==> src/rtl/mult_share_arbiter_pkg.sv <==
// Shared types and widths for the shared-multiplier arbiter.
package mult_share_arbiter_pkg;

  localparam int unsigned OP_W   = 8;
  localparam int unsigned PROD_W = 16;

  typedef enum logic [1:0] {
    IDLE  = 2'd0,
    ISSUE = 2'd1,
    WAIT  = 2'd2,
    RESP  = 2'd3
  } state_e;

endpackage

==> src/rtl/mult_share_arbiter_rr_pick.sv <==
// Combinational round-robin selector: first set req_valid bit at or above rr_ptr, with wrap.
module rr_pick #(
  parameter int NUM_REQ = 4,
  parameter int ID_W    = 2
) (
  input  logic [NUM_REQ-1:0] req_valid,
  input  logic [ID_W-1:0]    rr_ptr,
  output logic [ID_W-1:0]    grant_idx,
  output logic               any_valid
);

  logic [ID_W:0] pos;

  always_comb begin
    grant_idx = '0;
    any_valid = 1'b0;
    pos       = '0;
    for (int unsigned k = 0; k < NUM_REQ; k++) begin
      pos = {1'b0, rr_ptr} + (ID_W+1)'(k);
      if (pos >= (ID_W+1)'(NUM_REQ)) pos = pos - (ID_W+1)'(NUM_REQ);
      if (!any_valid && req_valid[pos[ID_W-1:0]]) begin
        any_valid = 1'b1;
        grant_idx = pos[ID_W-1:0];
      end
    end
  end

endmodule

==> src/rtl/mult_share_arbiter.sv <==
// Round-robin arbiter sharing one sequential 8x8 multiplier among NUM_REQ clients.
// Optional WAIT watchdog enabled by defining MULT_TIMEOUT_EN.
module mult_share_arbiter
  import mult_share_arbiter_pkg::*;
#(
  parameter int NUM_REQ        = 4,
  parameter int ID_W           = 2,
  parameter int TIMEOUT_CYCLES = 64
) (
  input  logic                      Clk,
  input  logic                      rst,
  input  logic [NUM_REQ-1:0]        req_valid,
  input  logic [OP_W*NUM_REQ-1:0]   req_mplier,
  input  logic [OP_W*NUM_REQ-1:0]   req_mcand,
  output logic [NUM_REQ-1:0]        req_ready,
  output logic [NUM_REQ-1:0]        rsp_valid,
  output logic [PROD_W-1:0]         rsp_result,
  output logic [ID_W-1:0]           rsp_id,
  output logic                      rsp_err,
  output logic                      busy,
  output logic                      mul_st,
  output logic [OP_W-1:0]           mul_mplier,
  output logic [OP_W-1:0]           mul_mcand,
  input  logic                      mul_done,
  input  logic [PROD_W-1:0]         mul_result
);

  state_e          state, state_n;
  logic [ID_W-1:0] rr_ptr;
  logic [ID_W-1:0] grant_q;
  logic [ID_W-1:0] pick_idx;
  logic            pick_any;
  logic            seen_low;
  logic            done_ok;
  logic            to_hit;

  rr_pick #(
    .NUM_REQ (NUM_REQ),
    .ID_W    (ID_W)
  ) u_pick (
    .req_valid (req_valid),
    .rr_ptr    (rr_ptr),
    .grant_idx (pick_idx),
    .any_valid (pick_any)
  );

  // A done only counts after a low has been seen, so a stale high from the last op is skipped.
  assign done_ok = mul_done && seen_low;

`ifdef MULT_TIMEOUT_EN
  localparam int unsigned TO_W = $clog2(TIMEOUT_CYCLES + 1);
  logic [TO_W-1:0] to_cnt;
  logic            err_q;

  assign to_hit  = (to_cnt == TO_W'(TIMEOUT_CYCLES - 1));
  assign rsp_err = err_q;

  always_ff @(posedge Clk or posedge rst) begin
    if (rst) begin
      to_cnt <= '0;
      err_q  <= 1'b0;
    end else if (state == ISSUE) begin
      to_cnt <= '0;
    end else if (state == WAIT) begin
      if (!to_hit) to_cnt <= to_cnt + 1'b1;
      if (done_ok)     err_q <= 1'b0;
      else if (to_hit) err_q <= 1'b1;
    end
  end
`else
  logic [31:0] timeout_unused;
  assign timeout_unused = 32'(TIMEOUT_CYCLES);
  assign to_hit         = 1'b0;
  assign rsp_err        = 1'b0;
`endif

  always_ff @(posedge Clk or posedge rst) begin
    if (rst) state <= IDLE;
    else     state <= state_n;
  end

  always_comb begin
    state_n   = state;
    req_ready = '0;
    rsp_valid = '0;
    mul_st    = 1'b0;
    busy      = (state != IDLE);
    case (state)
      IDLE: begin
        if (pick_any) begin
          // Masked during reset so every output reads 0 while rst is high.
          req_ready[pick_idx] = !rst;
          state_n             = ISSUE;
        end
      end
      ISSUE: begin
        mul_st  = 1'b1;
        state_n = WAIT;
      end
      WAIT: begin
        if (done_ok || to_hit) state_n = RESP;
      end
      RESP: begin
        rsp_valid[grant_q] = 1'b1;
        state_n            = IDLE;
      end
      default: state_n = IDLE;
    endcase
  end

  always_ff @(posedge Clk or posedge rst) begin
    if (rst) begin
      rr_ptr     <= '0;
      grant_q    <= '0;
      mul_mplier <= '0;
      mul_mcand  <= '0;
      seen_low   <= 1'b0;
      rsp_result <= '0;
      rsp_id     <= '0;
    end else begin
      case (state)
        IDLE: begin
          if (pick_any) begin
            grant_q    <= pick_idx;
            mul_mplier <= req_mplier[pick_idx*OP_W +: OP_W];
            mul_mcand  <= req_mcand[pick_idx*OP_W +: OP_W];
          end
        end
        ISSUE: seen_low <= 1'b0;
        WAIT: begin
          if (!mul_done) seen_low <= 1'b1;
          if (done_ok || to_hit) rsp_id <= grant_q;
          if (done_ok)     rsp_result <= mul_result;
          else if (to_hit) rsp_result <= '0;
        end
        RESP: rr_ptr <= (grant_q == ID_W'(NUM_REQ - 1)) ? '0 : grant_q + 1'b1;
        default: ;
      endcase
    end
  end

endmodule

==> config.mk <==
export PLATFORM = asap7
export DESIGN_NAME = mult_share_arbiter
export DESIGN_NICKNAME = d
export VERILOG_FILES = /design/src/rtl/mult_share_arbiter_pkg.sv /design/src/rtl/mult_share_arbiter_rr_pick.sv /design/src/rtl/mult_share_arbiter.sv
export SDC_FILE = /design/constraint.sdc
export NUM_CORES = 1
export LEC_CHECK = 0
export BUFFER_PORTS_ARGS = -buffer_cell BUFx4_ASAP7_75t_R
export CAP_MARGIN = 20
export CORE_UTILIZATION = 49
export CORNER = TC
export CTS_BUF_LIST = BUFx16f_ASAP7_75t_R
export DETAILED_ROUTE_END_ITERATION = 10
export PLACE_DENSITY_LB_ADDON = 0.2
export SLEW_MARGIN = 20
export SYNTH_ARGS = -nofsm -noshare
export SYNTH_HDL_FRONTEND = slang
export SYNTH_SLANG_ARGS = --single-unit
==> constraint.sdc <==
# times in ps, capacitances in fF
create_clock -name Clk -period 581 [get_ports Clk]
set_input_delay 174.3 -clock Clk [delete_from_list [all_inputs] [get_ports Clk]]
set_output_delay 174.3 -clock Clk [all_outputs]
set_load 1 [all_outputs]
==> asap7_excerpts/config.mk <==
# Excerpt of asap7/config.mk
# The design's config.mk overrides what is set with ?=.
export DONT_USE_CELLS          = *x1p*_ASAP7* *xp*_ASAP7*
export DONT_USE_CELLS          += SDF* ICG*
export IO_PLACER_H             ?= M4
export IO_PLACER_V             ?= M5
export MIN_ROUTING_LAYER       ?= M2
export MIN_CLK_ROUTING_LAYER   ?= M4
export MAX_ROUTING_LAYER       ?= M7
==> asap7_excerpts/tech.lef <==
# Excerpt of asap7/lef/asap7_tech_1x_201209.lef
LAYER M2
  TYPE ROUTING ;
  DIRECTION HORIZONTAL ;
  WIDTH 0.018 ;
  PITCH 0.045 0.036 ;
END M2
LAYER M3
  TYPE ROUTING ;
  DIRECTION VERTICAL ;
  PITCH 0.036 ;
  WIDTH 0.018 ;
END M3
LAYER M4
  TYPE ROUTING ;
  DIRECTION HORIZONTAL ;
  PITCH 0.048 ;
  WIDTH 0.024 ;
END M4
LAYER M5
  TYPE ROUTING ;
  DIRECTION VERTICAL ;
  PITCH 0.048 ;
  WIDTH 0.024 ;
END M5
LAYER M6
  TYPE ROUTING ;
  DIRECTION HORIZONTAL ;
  PITCH 0.064 ;
  WIDTH 0.032 ;
END M6
LAYER M7
  TYPE ROUTING ;
  DIRECTION VERTICAL ;
  PITCH 0.064 ;
  WIDTH 0.032 ;
  TYPE ROUTING ;
  DIRECTION VERTICAL ;
END M7
# Excerpt of asap7/lef/asap7sc7p5t_28_R_1x_220121a.lef
SITE asap7sc7p5t
  CLASS CORE ;
  SIZE 0.054 BY 0.270 ;
END asap7sc7p5t
==> asap7_excerpts/setRC.tcl <==
# Excerpt of asap7/setRC.tcl
# Resistance in kohm and capacitance in fF, per um of wire. Final timing uses extracted values instead.
set_layer_rc -layer M2 -resistance 4.62311E-02 -capacitance 1.84542E-01
set_layer_rc -layer M3 -resistance 3.63251E-02 -capacitance 1.53955E-01
set_layer_rc -layer M4 -resistance 2.03083E-02 -capacitance 1.89434E-01
set_layer_rc -layer M5 -resistance 1.93005E-02 -capacitance 1.71593E-01
set_layer_rc -layer M6 -resistance 1.18619E-02 -capacitance 1.76146E-01
set_layer_rc -layer M7 -resistance 1.25311E-02 -capacitance 1.47030E-01
set_wire_rc -signal -resistance 3.23151E-02 -capacitance 1.73323E-01
set_wire_rc -clock -resistance 5.13971E-02 -capacitance 1.44549E-01
==> asap7_excerpts/cells.lib <==
/* An excerpt, not the whole library; the values are those that the flow read. Cells: for some kinds
   of gate, the type with the most instances after synthesis (run 1). Some cells of the worst setup
   path after layout (run 1) are included. Delay tables are given for some arcs of that path, cut to
   the rows and columns near its slews and loads. Where several tables fit an arc's edges, the
   slowest sets its delay; tables that set no delay on this path are left out. Units and nominal
   conditions, the same in each file, are given once. Everything else is left out. */
/* asap7/lib/NLDM/asap7sc7p5t_AO_RVT_TT_nldm_211120.lib.gz */
library (asap7sc7p5t_AO_RVT_TT_nldm_211120) {
  delay_model : table_lookup;
  capacitive_load_unit (1,ff);
  leakage_power_unit : "1pW";
  time_unit : "1ps";
  voltage_unit : "1V";
  nom_temperature : 25;
  nom_voltage : 0.7;
  operating_conditions (PVT_0P7V_25C) {
    process : 1;
    temperature : 25;
    voltage : 0.7;
  }
  lu_table_template (delay_template_7x7_x1) {
    variable_1 : input_net_transition;
    variable_2 : total_output_net_capacitance;
  }
  cell (AOI221x1_ASAP7_75t_R) {
    area : 0.20412;
    pin (Y) {
      direction : output;
      function : "(!A1 * !B1 * !C) + (!A1 * !B2 * !C) + (!A2 * !B1 * !C) + (!A2 * !B2 * !C)";
      timing () {
        related_pin : "A2";
        timing_sense : negative_unate;
        timing_type : combinational;
        when : "(A1 * !B1 * !B2 * !C)";
        cell_fall (delay_template_7x7_x1) {
          index_1 ("10, 20");
          index_2 ("1.44, 2.88");
          values ( \
            "21.0322, 29.5401", \
            "23.3884, 31.8487" \
          );
        }
      }
    }
    pin (A1) {
      direction : input;
      capacitance : 0.882277;
    }
    pin (A2) {
      direction : input;
      capacitance : 0.835462;
    }
    pin (B1) {
      direction : input;
      capacitance : 0.88196;
    }
    pin (B2) {
      direction : input;
      capacitance : 0.841105;
    }
    pin (C) {
      direction : input;
      capacitance : 0.869254;
    }
  }
}
/* asap7/lib/NLDM/asap7sc7p5t_INVBUF_RVT_TT_nldm_220122.lib.gz */
library (asap7sc7p5t_INVBUF_RVT_TT_nldm_211120) {
  lu_table_template (delay_template_7x7_x1) {
    variable_1 : input_net_transition;
    variable_2 : total_output_net_capacitance;
  }
  cell (BUFx4_ASAP7_75t_R) {
    area : 0.10206;
    pin (Y) {
      direction : output;
      function : "A";
      timing () {
        related_pin : "A";
        timing_sense : positive_unate;
        timing_type : combinational;
        cell_rise (delay_template_7x7_x1) {
          index_1 ("5, 10, 20");
          index_2 ("2.88, 5.76, 11.52");
          values ( \
            "23.7587, 27.5835, 34.109", \
            "25.4088, 29.4016, 35.8348", \
            "28.9771, 32.7854, 39.2986" \
          );
        }
        cell_fall (delay_template_7x7_x1) {
          index_1 ("5, 10, 20");
          index_2 ("2.88, 5.76");
          values ( \
            "26.2343, 29.8807", \
            "27.8941, 31.5193", \
            "31.4725, 35.1102" \
          );
        }
      }
    }
    pin (A) {
      direction : input;
      capacitance : 0.538751;
    }
  }
  cell (INVx1_ASAP7_75t_R) {
    area : 0.04374;
    leakage_power () {
      value : 51.1588;
    }
    pin (Y) {
      direction : output;
      function : "!A";
      timing () {
        related_pin : "A";
        timing_sense : negative_unate;
        timing_type : combinational;
        cell_rise (delay_template_7x7_x1) {
          index_1 ("5, 10, 20");
          index_2 ("0.72, 1.44, 2.88");
          values ( \
            "6.90715, 9.84125, 15.5755", \
            "8.69936, 11.6159, 17.3129", \
            "11.5932, 15.2686, 21.1646" \
          );
        }
      }
    }
    pin (A) {
      direction : input;
      capacitance : 0.619928;
    }
  }
}
/* asap7/lib/NLDM/asap7sc7p5t_OA_RVT_TT_nldm_211120.lib.gz */
library (asap7sc7p5t_OA_RVT_TT_nldm_211120) {
  lu_table_template (delay_template_7x7_x1) {
    variable_1 : input_net_transition;
    variable_2 : total_output_net_capacitance;
  }
  cell (OA21x2_ASAP7_75t_R) {
    area : 0.10206;
    pin (Y) {
      direction : output;
      function : "(A1 * B) + (A2 * B)";
      timing () {
        related_pin : "A2";
        timing_sense : positive_unate;
        timing_type : combinational;
        cell_fall (delay_template_7x7_x1) {
          index_1 ("20, 40, 80");
          index_2 ("1.44, 2.88, 5.76");
          values ( \
            "28.2634, 31.7266, 37.4671", \
            "34.282, 37.7652, 43.53", \
            "42.9291, 46.6267, 52.5942" \
          );
        }
      }
    }
    pin (A1) {
      direction : input;
      capacitance : 0.554684;
    }
    pin (A2) {
      direction : input;
      capacitance : 0.584891;
    }
    pin (B) {
      direction : input;
      capacitance : 0.572654;
    }
  }
}
/* asap7/lib/NLDM/asap7sc7p5t_SEQ_RVT_TT_nldm_220123.lib */
library (asap7sc7p5t_SEQ_RVT_TT_nldm_220123) {
  cell (DFFASRHQNx1_ASAP7_75t_R) {
    area : 0.37908;
    leakage_power () {
      value : 288.555;
    }
    pin (QN) {
      direction : output;
      function : "IQN";
    }
    pin (CLK) {
      direction : input;
      capacitance : 0.462899;
    }
    pin (D) {
      direction : input;
      capacitance : 0.561679;
    }
    pin (RESETN) {
      direction : input;
      capacitance : 0.73979;
    }
    pin (SETN) {
      direction : input;
      capacitance : 1.07945;
    }
    ff (IQN,IQNN) {
      clear : "!SETN";
      clocked_on : "CLK";
      next_state : "!D";
      preset : "!RESETN";
    }
  }
}
/* asap7/lib/NLDM/asap7sc7p5t_SIMPLE_RVT_TT_nldm_211120.lib.gz */
library (asap7sc7p5t_SIMPLE_RVT_TT_nldm_211120) {
  lu_table_template (delay_template_7x7_x1) {
    variable_1 : input_net_transition;
    variable_2 : total_output_net_capacitance;
  }
  cell (AND2x2_ASAP7_75t_R) {
    area : 0.08748;
    leakage_power () {
      value : 149.786;
    }
    pin (Y) {
      direction : output;
      function : "(A * B)";
    }
    pin (A) {
      direction : input;
      capacitance : 0.483326;
    }
    pin (B) {
      direction : input;
      capacitance : 0.526322;
    }
  }
  cell (NAND2x1_ASAP7_75t_R) {
    area : 0.08748;
    leakage_power () {
      value : 91.2355;
    }
    pin (Y) {
      direction : output;
      function : "(!A) + (!B)";
    }
    pin (A) {
      direction : input;
      capacitance : 0.990183;
    }
    pin (B) {
      direction : input;
      capacitance : 0.990331;
    }
  }
  cell (OR4x1_ASAP7_75t_R) {
    area : 0.10206;
    pin (Y) {
      direction : output;
      function : "(A) + (B) + (C) + (D)";
      timing () {
        related_pin : "C";
        timing_sense : positive_unate;
        timing_type : combinational;
        cell_fall (delay_template_7x7_x1) {
          index_1 ("10, 20, 40");
          index_2 ("0.72, 1.44");
          values ( \
            "37.0221, 41.0928", \
            "39.0437, 43.1296", \
            "42.902, 46.9748" \
          );
        }
      }
    }
    pin (A) {
      direction : input;
      capacitance : 0.596175;
    }
    pin (B) {
      direction : input;
      capacitance : 0.551855;
    }
    pin (C) {
      direction : input;
      capacitance : 0.547777;
    }
    pin (D) {
      direction : input;
      capacitance : 0.567232;
    }
  }
}
Word level (Yosys, flattened, before mapping)
Index checks and enable logic that the tools add are counted.
{"block": "word_totals", "reg_bits": 41, "output_inout_bits": 45}
{"block": "op_classes", "n_addsub": 8, "magnitude_cmp": 12, "eq_ne": 7, "shift": 2, "muxes": 35, "bitwise": 1, "n_reduce_logical": 17}
{"op": "$shiftx 32x6->8", "n": 2}
{"op": "$mux 2", "n": 11}
{"op": "$lt 2x3->1 const B", "n": 6}
{"op": "$mux 16", "n": 1}
{"op": "$mux 1", "n": 12}
{"op": "$mux 4", "n": 3}
{"op": "$ge 3x3->1 const B", "n": 3}
{"op": "$bmux 1 s2", "n": 4}
{"op": "$pmux 2 s4", "n": 1}
{"op": "$reduce_and 2->1", "n": 4}
{"op": "$sub 2x1->2 const B", "n": 4}
{"op": "$add 2x2->3 const B", "n": 2}
{"op": "$eq 2x2->1 const B", "n": 3}
{"op": "$logic_and 1x1->1", "n": 6}
{"op": "$ne 2x2->1 const B", "n": 3}
{"op": "$and 4x4->4", "n": 1}
{"op": "$demux 1 s2", "n": 2}
{"op": "$ge 2x1->1 const B", "n": 2}
{"op": "$logic_not 1->1", "n": 4}
{"op": "$reduce_bool 2->1", "n": 2}
{"op": "$add 2x1->3 const B", "n": 1}
{"op": "$ge 2x3->1 const B", "n": 1}
{"op": "$add 2x1->2 const B", "n": 1}
{"op": "$eq 2x1->1 const B", "n": 1}
{"op": "other kinds (2)", "n": 2}

Depth between registers and ports, before layout
Gate-level depths: netlist (run 1).
{"block": "depth", "ltp_word": 21, "depth_mapped": 7, "mapped_depth_nobuf": 5}

Hierarchy
Synthesis (run 1) repeated with hierarchy kept, for this count alone.
{"block": "hier_totals", "cells_unflattened": 282, "hier_area_um2": 43.215}
{"mod": "mult_share_arbiter", "instances": 1, "cells_each": 267, "area_each_um2": 41.830, "seq_area_each_um2": 15.542}
{"mod": "rr_pick", "instances": 1, "cells_each": 15, "area_each_um2": 1.385, "seq_area_each_um2": 0.000}

Worst setup path after synthesis (run 1)
No wires, ideal clock.
{"block": "synth_path", "kind": "in2out", "from": "input rst", "to": "output req_ready[2]", "t_arrival_ps": 366.9, "t_required_ps": 406.7, "setup_slack_ps": 39.8, "cell_stages": 2, "path_cell_list": "INVx1 > AND4x1"}
{"block": "synth_between", "elab_chain_cells": 4}
{"item": "start: declaration", "line": "mult_share_arbiter.sv:11", "source": "input logic rst,"}
{"item": "$logic_not 1->1 (no line)"}
{"item": "$and 4x4->4 (no line)"}
{"item": "$mux 4", "line": "mult_share_arbiter.sv:90", "source": "if (pick_any) begin"}
{"item": "$mux 4", "line": "mult_share_arbiter.sv:88", "source": "case (state)"}
{"item": "end: declaration", "line": "mult_share_arbiter.sv:15", "source": "output logic [NUM_REQ-1:0] req_ready,"}
Every way passes these cells.

Worst setup path after layout (run 1)
{"block": "layout_path", "from": "input req_valid[3]", "to": "output req_ready[0]"}
{"block": "layout_between", "elab_chain_cells": 19, "word_cells_on_any_way": 30, "cone_classes": "2 x order compare; 20 x mux; 1 x bitwise; 7 x reduce/logical"}
{"item": "start: declaration", "line": "mult_share_arbiter.sv:12", "source": "input logic [NUM_REQ-1:0] req_valid,"}
{"item": "$bmux 1 s2", "line": "mult_share_arbiter_rr_pick.sv:21", "source": "if (!any_valid && req_valid[pos[ID_W-1:0]]) begin"}
{"item": "$mux 1 (not written as such)", "line": "mult_share_arbiter_rr_pick.sv:21"}
{"item": "$mux 1", "line": "mult_share_arbiter_rr_pick.sv:21"}
{"item": "$logic_not 1->1", "line": "mult_share_arbiter_rr_pick.sv:21"}
{"item": "$logic_and 1x1->1", "line": "mult_share_arbiter_rr_pick.sv:21"}
{"item": "$mux 1", "line": "mult_share_arbiter_rr_pick.sv:21"}
{"item": "$logic_not 1->1", "line": "mult_share_arbiter_rr_pick.sv:21"}
{"item": "$logic_and 1x1->1", "line": "mult_share_arbiter_rr_pick.sv:21"}
{"item": "[... 3 more ...]"}
{"item": "$mux 2", "line": "mult_share_arbiter_rr_pick.sv:21"}
{"item": "$lt 2x3->1 (not written as such) / $ge 2x1->1 (equally long branches)", "line": "mult_share_arbiter.sv:92", "source": "req_ready[pick_idx] = !rst;"}
{"item": "$logic_and 1x1->1 (not written as such)", "line": "mult_share_arbiter.sv:92"}
{"item": "$mux 1 (not written as such)", "line": "mult_share_arbiter.sv:92"}
{"item": "$demux 1 s2", "line": "mult_share_arbiter.sv:92"}
{"item": "$and 4x4->4 (no line)"}
{"item": "$mux 4 *", "line": "mult_share_arbiter.sv:90"}
{"item": "$mux 4 *", "line": "mult_share_arbiter.sv:88"}
Every way passes the cells marked *; elsewhere a longest branch is shown, timed or not. The select of a mux whose other input is x is not followed.

The excerpt's cells in the synthesized netlist (run 1)
{"cell": "INVx1", "n": 45, "area_um2": 1.968}
{"cell": "DFFASRHQNx1", "n": 41, "area_um2": 15.542}
{"cell": "NAND2x1", "n": 39, "area_um2": 3.412}
{"cell": "AND2x2", "n": 34, "area_um2": 2.974}
{"cell": "OA21x2", "n": 22, "area_um2": 2.245}
{"cell": "OR4x1", "n": 4, "area_um2": 0.408}
{"cell": "AOI221x1", "n": 1, "area_um2": 0.204}
{"cell": "other types (20)", "n": 97, "area_um2": 10.891}
{"cell": "total", "n": 283, "area_um2": 37.646}

Cell delays on the worst setup path of the routed design (run 1)
Loads are pin plus wire capacitance. Wire resistance can move a delay away from a plain table lookup.
{"block": "layout_launch", "kind": "in2out", "input_arrival_ps": 174.3}
{"cell": "BUFx4", "pins": "A -> Y", "edge_in_out": "fall -> fall", "input_wire_delay_ps": 0.0, "in_slew_ps": 0.1, "load_fF": 3.18, "arc_delay_ps": 24.9}
{"cell": "INVx1", "pins": "A -> Y", "edge_in_out": "fall -> rise", "input_wire_delay_ps": 0.2, "in_slew_ps": 13.6, "load_fF": 1.73, "arc_delay_ps": 14.0}
{"cell": "AOI221x1", "pins": "A2 -> Y", "edge_in_out": "rise -> fall", "input_wire_delay_ps": 0.1, "in_slew_ps": 18.9, "load_fF": 2.41, "arc_delay_ps": 28.7}
{"cell": "OA21x2", "pins": "A2 -> Y", "edge_in_out": "fall -> fall", "input_wire_delay_ps": 0.2, "in_slew_ps": 46.7, "load_fF": 2.00, "arc_delay_ps": 37.0}
{"cell": "OR4x1", "pins": "C -> Y", "edge_in_out": "fall -> fall", "input_wire_delay_ps": 0.2, "in_slew_ps": 14.3, "load_fF": 0.67, "arc_delay_ps": 37.6}
{"cell": "INVx1", "pins": "A -> Y", "edge_in_out": "fall -> rise", "input_wire_delay_ps": 0.0, "in_slew_ps": 14.0, "load_fF": 0.62, "arc_delay_ps": 9.4}
{"cell": "BUFx4", "pins": "A -> Y", "edge_in_out": "rise -> rise", "input_wire_delay_ps": 0.0, "in_slew_ps": 9.9, "load_fF": 2.10, "arc_delay_ps": 24.2}
{"block": "layout_capture", "t_arrival_ps": 351.4, "t_required_ps": 406.7, "setup_slack_ps": 55.3}

==> impl_metrics.tcl, run 1 <==
set metrics [dict create \
    status "finished, final reports clean" \
    pin_count 132 \
    via_per_inst 6.09 \
    r2r_slack_ps 287 \
    synthesis.area_um2 37.6 \
    m4WireLength_um 157 \
    die_w_um 10.8 \
    yosys_warnings 1 \
    synth.distinct_cells 27 \
    clockBufferDepth 2 \
    drt-total-wl_um 835 \
    hold_buffers 0 \
    clock-root-buffer "BUFx16f" \
    initial_core_util_pct 50.1 \
    r2r_start "rr_ptr[0]$_DFFE_PP0P_" \
    crit_arrival_ps 351 \
    crit_fanout 4 \
    startpoint_type "input port" \
    die_area_um2 116 \
    wirelength_m2_um 281 \
    yosysSeqAreaShare_pct 41.3 \
    die_height_um 10.8 \
    portBuffers 130 \
    slew_headroom_pct 60.1 \
    clkSinkCount 41 \
    p_per_area_nw_per_um2 10400 \
    worstMarginPinSlew_ps 128 \
    clock_latency_ps 40 \
    core_um2 75.1 \
    setup-tns-final_ps 0 \
    endpoint_kind "output pin" \
    grt_pass1_wl_mm 1.34 \
    worstHoldStart "seen_low$_DFFE_PP0P_" \
    drive_gt1_share_pct 50.3 \
    r2r_end "mul_mcand[1]$_DFFE_PP0P_" \
    grt_max_degree 38 \
    n_fill_cell 432 \
    drc 0 \
    min_path_cells 1 \
    min_period_over_period_pct 90.5 \
    cts_inserted_buffers 5 \
    first_global_vias 2981 \
    vias 3098 \
    cts_tree "built" \
    m3WireLength_um 350 \
    rr_worst_depth 6 \
    ir_drop_uv 2750 \
    wl_per_cell_um 1.64 \
    max-cap-violations 0 \
    setup_violations 0 \
    cts_resized 0 \
    drt_iter0_markers 83 \
    holdWs_ps 57.2 \
    gp_congestion 0.526 \
    clock.fmax_mhz 1900 \
    post-route-util_pct 73.4 \
    area_delta_synth_final_pct 46.4 \
    dpl.hpwl_um 666 \
    htree_levels 2 \
    criticalPathCategory "input port to output pin" \
    grt.overflow.total 0 \
    hold_path_class "register to register" \
    p_leak_uw 0.0427 \
    cts_setup_buffers 0 \
    maxSlewViolCount 0 \
    period_needed_ps 526 \
    syn_avg_cell_area_um2 0.133 \
    clock_skew_ps 2.25 \
    critPathRequiredTime_ps 407 \
    dr.pass1.iters 4 \
    hold_viol 0 \
    diodes 0 \
    rsz0062_at_grt "false" \
    ys_ff_latch 41 \
    rows 32 \
    synth_cells 283 \
    grt_usage_pct 8.97 \
    final_nets 531 \
    min_to "seen_low$_DFFE_PP0P_" \
    path_clk_slew_ps 11 \
    ant_nets 0 \
]
==> worst max-delay path, stage by stage <==
cell and delay (ps):
BUFx4 25, INVx1 14, AOI221x1 29, OA21x2 37
OR4x1 38, INVx1 9, BUFx4 24
==> power breakdown <==
group | total (uW) | switching (uW) | leakage, uW | internal [uW]
Clock | 94.9 | 33.7 | 0.00276 | 61.2
Sequential | 186 | 37.2 | 0.00773 | 149
Combinational | 294 | 120 | 0.0322 | 174
Total | 575 | 191 | 0.0427 | 384
==> area by class of cell <==
class	count	area, um^2	share of cell area [%]
Multi-Input combinational cell	174	18.4	33.4
Clock buffer	5	1.60	2.91
Tie cell	42	1.84	3.33
Inverter	45	1.98	3.60
Clock inverter	3	0.204	0.370
Tap cell	64	1.87	3.39
Sequential cell	41	15.5	28.2
Timing Repair Buffer	135	13.7	24.9
==> per-stage QoR <==
step                area, um^2  setup WS, ps  power (uW)  std cells
floorplan                 39.4          39.8         392        323
global placement          53.3          59.7         479        501
detailed placement        53.3          56.9         483        501
CTS                       55.1          56.9         578        509
global route              55.1          49.7         597        509
finish                    55.1          55.3         575        509
==> worst max path at each step <==
stage	start	to	slack, ps	cells past startpoint
after floorplan	rst	req_ready[2]	40	2
after global placement	req_valid[3]	req_ready[0]	60	7
after detailed placement	req_valid[3]	req_ready[0]	57	7
after CTS	req_valid[3]	req_ready[0]	57	7
after global routing	req_valid[3]	req_ready[0]	50	7
final	req_valid[3]	req_ready[0]	55	7
==> flip-flops by register name (all words and copies together), names as in the netlist <==
register	count
rsp_id	2
seen_low	1
rr_ptr	2
state	2
mul_mcand	8
rsp_result	16
grant_q	2
mul_mplier	8
==> cells in the mapped netlist (all sizes together) <==
library cell	n	area, um^2
AND3	5	0.437
OAI21	2	0.233
OA211	17	1.98
NAND2	39	3.41
NOR2	2	0.175
XNOR2	1	0.160
INV	45	1.97
AO22	16	2.10
AO221	17	2.48
AND2	34	2.97
NAND3	1	0.160
OR4	4	0.408
AO21	2	0.175
BUF	21	1.66
OA21	22	2.25
XOR2	1	0.160
OR3	2	0.175
DFFASRHQN	41	15.5
AOI21	1	0.117
TIELO	1	0.0437
OR2	4	0.350
AO211	1	0.233
TIEHI	1	0.0437
AND4	2	0.204
AOI221	1	0.204
==> logic make-up after synthesis <==
logic type / share of synthesized area, %
other: 0.232
AOI/OAI and AO/OA: 25.9
buffers and inverters: 9.64
xor gates and xnor gates: 0.852
DFF: 41.3
and+or+nand+nor: 22.0
==> per-layer routing <==
| metal | vias to the layer above | global-route usage (%) | part of all wire, % |
|---|---|---|---|
| M3 | 230 | 15.6 | 42 |
| M2 | 1582 | 18.9 | 34 |
| M7 | - | 0 | 0 |
| M4 | 57 | 7.03 | 19 |
| M6 | 0 | 0 | 0 |
| M1 | 1229 | - | - |
| M5 | 0 | 3.21 | 5.5 |
==> layout by cell type, fill, tap and decap left out <==
cell / synthesis / layout
AND2x2: 34 / 34
AND3x1: 5 / 5
AND4x1: 2 / 2
AO211x2: 1 / 1
AO21x1: 2 / 2
AO221x1: 17 / 17
AO22x1: 16 / 16
AOI21x1: 1 / 1
AOI221x1: 1 / 1
BUFx16f: 0 / 5
BUFx3: 4 / 5
BUFx4: 0 / 130
DFFASRHQNx1: 41 / 41
INVx1: 45 / 44
INVx2: 0 / 2
INVx3: 0 / 2
NAND2x1: 39 / 39
NAND3x1: 1 / 1
NOR2x1: 2 / 2
OA211x2: 17 / 17
OA21x2: 22 / 22
OAI21x1: 2 / 2
OR2x2: 4 / 4
OR3x1: 2 / 2
OR4x1: 4 / 4
TIEHIx1: 1 / 41
TIELOx1: 1 / 1
XNOR2x2: 1 / 1
XOR2x2: 1 / 1
Power figures use the tool's default switching activity.
==> inputs of run 2 (changes only) <==
Clock period 581 ps to 600 ps, I/O delays scaled along.
==> impl_metrics.tcl, run 2 (synthesis results as in run 1) <==
set metrics [dict create \
    status "finished, final reports clean" \
    cts_resized 0 \
    ir_drop_uv 2650 \
    htree_levels 2 \
    portBuffers 130 \
    power_frac_seq_pct 32.4 \
    min_period_over_period_pct 89.5 \
    p_leak_uw 0.0427 \
    period_needed_ps 537 \
    r2r_slack_ps 312 \
    setup-tns-final_ps 0 \
    grt_usage_pct 9.18 \
    initial_core_util_pct 50.1 \
    final_nets 531 \
    vias 3083 \
    clock-root-buffer "BUFx16f" \
    gp_congestion 0.526 \
    die_w_um 10.8 \
    final_area_um2 55.1 \
    clock.fmax_mhz 1860 \
    hold_buffers 0 \
    dpl_cell_area_um2 53.3 \
    hold_path_class "register to register" \
    maxSlewViolCount 0 \
    cts_inserted_buffers 5 \
    setup_violations 0 \
    grt_max_degree 38 \
    pin_count 132 \
    layout_commonest_cell "BUFx4" \
    clkSinkCount 41 \
    startpoint_type "input port" \
    internal_power_uw 372 \
    pwr-share-clk_pct 16.5 \
    p_per_area_nw_per_um2 10100 \
    rsz0062_at_grt "false" \
    grt.overflow.total 0 \
    top_regs "rsp_result x16, mul_mcand x8, mul_mplier x8" \
    clock_skew_ps 1.87 \
    area_delta_synth_final_pct 46.4 \
    grt_pass1_wl_mm 1.37 \
    crit_arrival_ps 357 \
    die_area_um2 116 \
    crit_fanout 4 \
    cts_setup_buffers 0 \
    p_sw_share_pct 33.1 \
    wl_per_cell_um 1.62 \
    slew_headroom_pct 61.9 \
    rows 32 \
    diodes 0 \
    post-route-util_pct 73.4 \
    drt_iter0_markers 111 \
    drive_gt1_share_pct 50.3 \
    core_um2 75.1 \
    max-cap-violations 0 \
    clock_latency_ps 40 \
    r2r_start "rr_ptr[0]$_DFFE_PP0P_" \
    r2r_end "mul_mcand[3]$_DFFE_PP0P_" \
    clockBufferDepth 2 \
    endpoint "req_ready[0]" \
    drt-total-wl_um 824 \
    critPathRequiredTime_ps 420 \
    startpoint "req_valid[3]" \
    criticalPathCategory "input port to output pin" \
    drc 0 \
    path_clk_slew_ps 10 \
    n_fill_cell 428 \
    rr_worst_depth 6 \
    largest_reg_flops 16 \
    ant_nets 0 \
    die_height_um 10.8 \
    stdcell_count 509 \
    top_register "rsp_result" \
    first_global_vias 3076 \
    dr.pass1.iters 4 \
    via_per_inst 6.06 \
    dpl.hpwl_um 661 \
    placed_cells 501 \
    power_frac_comb_pct 51.1 \
    layout_common_cells "BUFx4, INVx1, DFFASRHQNx1, TIEHIx1, NAND2x1" \
    endpoint_kind "output pin" \
    worstMarginPinSlew_ps 122 \
    hold_viol 0 \
    cts_tree "built" \
    power_switching_uw 184 \
    p_total_uw 556 \
]
run 2: cell counts in the layout (fill, tap and decap cells not counted):
Identical to the previous run, type by type.
run 2: critical path, stage by stage:
cell	delay [ps]
BUFx4	25
INVx1	13
AOI221x1	29
OA21x2	38
OR4x1	38
INVx1	10
BUFx4	24
run 2: worst min-delay path by stage:
stage / slack (ps) / start / end / cells past startpoint
2_1_floorplan: 54 / seen_low$_DFFE_PP0P_ / seen_low$_DFFE_PP0P_ / 1
3_5_place_dp: 57 / seen_low$_DFFE_PP0P_ / seen_low$_DFFE_PP0P_ / 1
3_3_place_gp: 56 / seen_low$_DFFE_PP0P_ / seen_low$_DFFE_PP0P_ / 1
6_report: 56 / seen_low$_DFFE_PP0P_ / seen_low$_DFFE_PP0P_ / 1
5_1_grt: 59 / seen_low$_DFFE_PP0P_ / seen_low$_DFFE_PP0P_ / 1
4_1_cts: 57 / seen_low$_DFFE_PP0P_ / seen_low$_DFFE_PP0P_ / 1
run 2: power groups by stage:
stage / combinational, uW / clock [uW] / sequential, uW
after floorplan: 207 / 0 / 173
after global placement: 283 / 0 / 181
after detailed placement: 286 / 0 / 182
after CTS: 287 / 92.8 / 180
after global routing: 301 / 94.9 / 183
final: 284 / 91.8 / 180
run 2: cell type report:
cell class                      count  area (um^2)  area share, %
Multi-Input combinational cell    174         18.4           33.4
Sequential cell                    41         15.5           28.2
Timing Repair Buffer              135         13.7           24.9
Inverter                           45         1.98           3.60
Tap cell                           64         1.87           3.39
Tie cell                           42         1.84           3.33
Clock buffer                        5         1.60           2.91
Clock inverter                      3        0.204          0.370
run 2: metrics by stage:
stage                     setup WS [ps]  hold WS, ps
final                              63.1         56.4
after global routing               57.3         58.6
after CTS                          63.5         56.8
after floorplan                    47.4         53.9
after global placement             67.4         55.7
after detailed placement           64.0         57.0
run 2: layer usage:
metal  wire length (um)  GRT usage, %
M2                  276          19.4
M3                  348          16.0
M4                  151          7.07
M5                   47          3.39
M6                    0             0
M7                    0             0
==> inputs of run 3 (changes only) <==
--- a/config.mk
+++ b/config.mk
@@ -9,3 +9,3 @@
 export CAP_MARGIN = 20
-export CORE_UTILIZATION = 49
+export CORE_UTILIZATION = 44
 export CORNER = TC
@@ -14,3 +14,3 @@
 export PLACE_DENSITY_LB_ADDON = 0.2
-export SLEW_MARGIN = 20
+export SLEW_MARGIN = 25
 export SYNTH_ARGS = -nofsm -noshare
==> constraint.sdc (replaced) <==
# times in ps, capacitances in fF
create_clock -name Clk -period 480 [get_ports Clk]
set_input_delay 144 -clock Clk [delete_from_list [all_inputs] [get_ports Clk]]
set_output_delay 144 -clock Clk [all_outputs]
set_load 10 [all_outputs]
==> impl_metrics.tcl, run 3 (synthesis results as in run 1) <==
set metrics [dict create \
    status "finished, final reports clean" \
    startpoint "req_valid[0]" \
    cts_tree "built" \
    wl_per_cell_um 1.70 \
    n_fill_cell 449 \
    grt_max_degree 42 \
    die_height_um 11.2 \
    slew_headroom_pct 55.6 \
    top_regs "rsp_result x16, mul_mcand x8, mul_mplier x8" \
    core_um2 81.8 \
    largest_reg_flops 16 \
    clock_latency_ps 40 \
    grt.overflow.total 0 \
    dr.pass1.iters 4 \
    clock-root-buffer "BUFx16f" \
    final_nets 533 \
    vias 3089 \
    htree_levels 2 \
    layout_common_cells "BUFx4, INVx1, DFFASRHQNx1, TIEHIx1, NAND2x1" \
    drive_gt1_share_pct 50.6 \
    via_per_inst 6.02 \
    dpl.hpwl_um 693 \
    crit_path_frequent_cell "BUFx4" \
    gp_congestion 0.537 \
    r2r_start "state[0]$_DFFE_PP0P_" \
    drc 0 \
    diodes 0 \
    critPathMaxStageDelay_ps 40 \
    hold_path_class "register to register" \
    startpoint_type "input port" \
    max-cap-violations 0 \
    maxSlewViolCount 0 \
    clkSinkCount 41 \
    critPathRequiredTime_ps 336 \
    pin_count 132 \
    ant_nets 0 \
    area_delta_synth_final_pct 47.2 \
    crit_chain "BUFx4 > NAND2x1 > OA211x2 > OA21x2 > OR4x1 > INVx1 > BUFx4" \
    p_per_area_nw_per_um2 15600 \
    first_global_vias 3068 \
    period_needed_ps 474 \
    clock.fmax_mhz 2110 \
    rsz0062_at_grt "false" \
    ir_drop_uv 4240 \
    drt_iter0_markers 111 \
    worstHoldStart "seen_low$_DFFE_PP0P_" \
    stdcell_count 513 \
    criticalPathCategory "input port to output pin" \
    path_buf_inv 3 \
    top_register "rsp_result" \
    layout_commonest_cell "BUFx4" \
    setup_violations 0 \
    endpoint_kind "output pin" \
    die_w_um 11.2 \
    hold_viol 0 \
    initial_core_util_pct 46.0 \
    portBuffers 130 \
    placed_cells 504 \
    crit_arrival_ps 330 \
    setup-tns-final_ps 0 \
    cts_inserted_buffers 5 \
    cpLargestDelayFamily "compound AO/OA/AOI/OAI gates" \
    drt-total-wl_um 872 \
    rows 33 \
    grt_pass1_wl_mm 1.39 \
    p_leak_uw 0.0432 \
    worstMarginPinSlew_ps 142 \
    path_clk_slew_ps 11 \
    clockBufferDepth 2 \
    clock_skew_ps 2.26 \
    die_area_um2 127 \
    hold_buffers 0 \
    grt_usage_pct 8.53 \
    crit_fanout 5 \
    min_period_over_period_pct 98.8 \
    slowest_stage "OA211x2" \
]
-- run 3: per-stage QoR --
stage               instance area, um^2  utilization [%]  hold WS (ps)  total power, uW  setup WS (ps)
global placement                   53.5             65.4          54.8              748           7.64
finish                             55.4             67.8          56.9              867           5.69
floorplan                          39.4                -          53.9              637           8.67
detailed placement                 53.5             65.4          57.5              753           5.90
CTS                                55.3             67.7          57.3              870           4.79
global route                       55.4             67.8          58.8              893           1.06
-- run 3: power breakdown --
| part | switching [uW] | internal [uW] | leakage (uW) |
|---|---|---|---|
| clock | 42.5 | 74.3 | 0.00279 |
| sequential | 45.0 | 181 | 0.00773 |
| combinational | 307 | 218 | 0.0326 |
| total | 394 | 473 | 0.0432 |
-- run 3: layer usage --
layer	routed length [um]	GRT usage [%]	vias up
M6	0	0	0
M7	0	0	-
M1	-	-	1233
M3	379	16.0	226
M4	155	6.42	55
M2	284	16.5	1575
M5	52	3.42	0
-- run 3: layout make-up --
class / count / area, um^2 / area share [%]
clock buffer: 5 / 1.60 / 2.89
tap: 66 / 1.92 / 3.47
inverter: 45 / 1.98 / 3.58
tie: 42 / 1.84 / 3.31
timing repair buffer: 137 / 13.9 / 25.1
clock inverter: 3 / 0.219 / 0.395
sequential: 41 / 15.5 / 28.0
multi-input combinational: 174 / 18.4 / 33.2
-- run 3: worst paths after layout --
path,endpoint,slack [ps],cells after the start
worst min register to register,seen_low$_DFFE_PP0P_,57,1
worst max register to register,rsp_result[9]$_DFFE_PP0P_,166,5
max in group asynchronous,rsp_id[1]$_DFFE_PP0P_,284,3
min in group asynchronous,mul_mplier[4]$_DFFE_PP0P_,152,3
worst max-delay path,req_ready[0],6,7
worst min-delay path,seen_low$_DFFE_PP0P_,57,1
-- run 3: timing repair --
action | 4_1_cts | 5_1_grt
resized for setup | 0 | 0
endpoints found under the setup margin | 0 | 1
setup buffers | 0 | 1
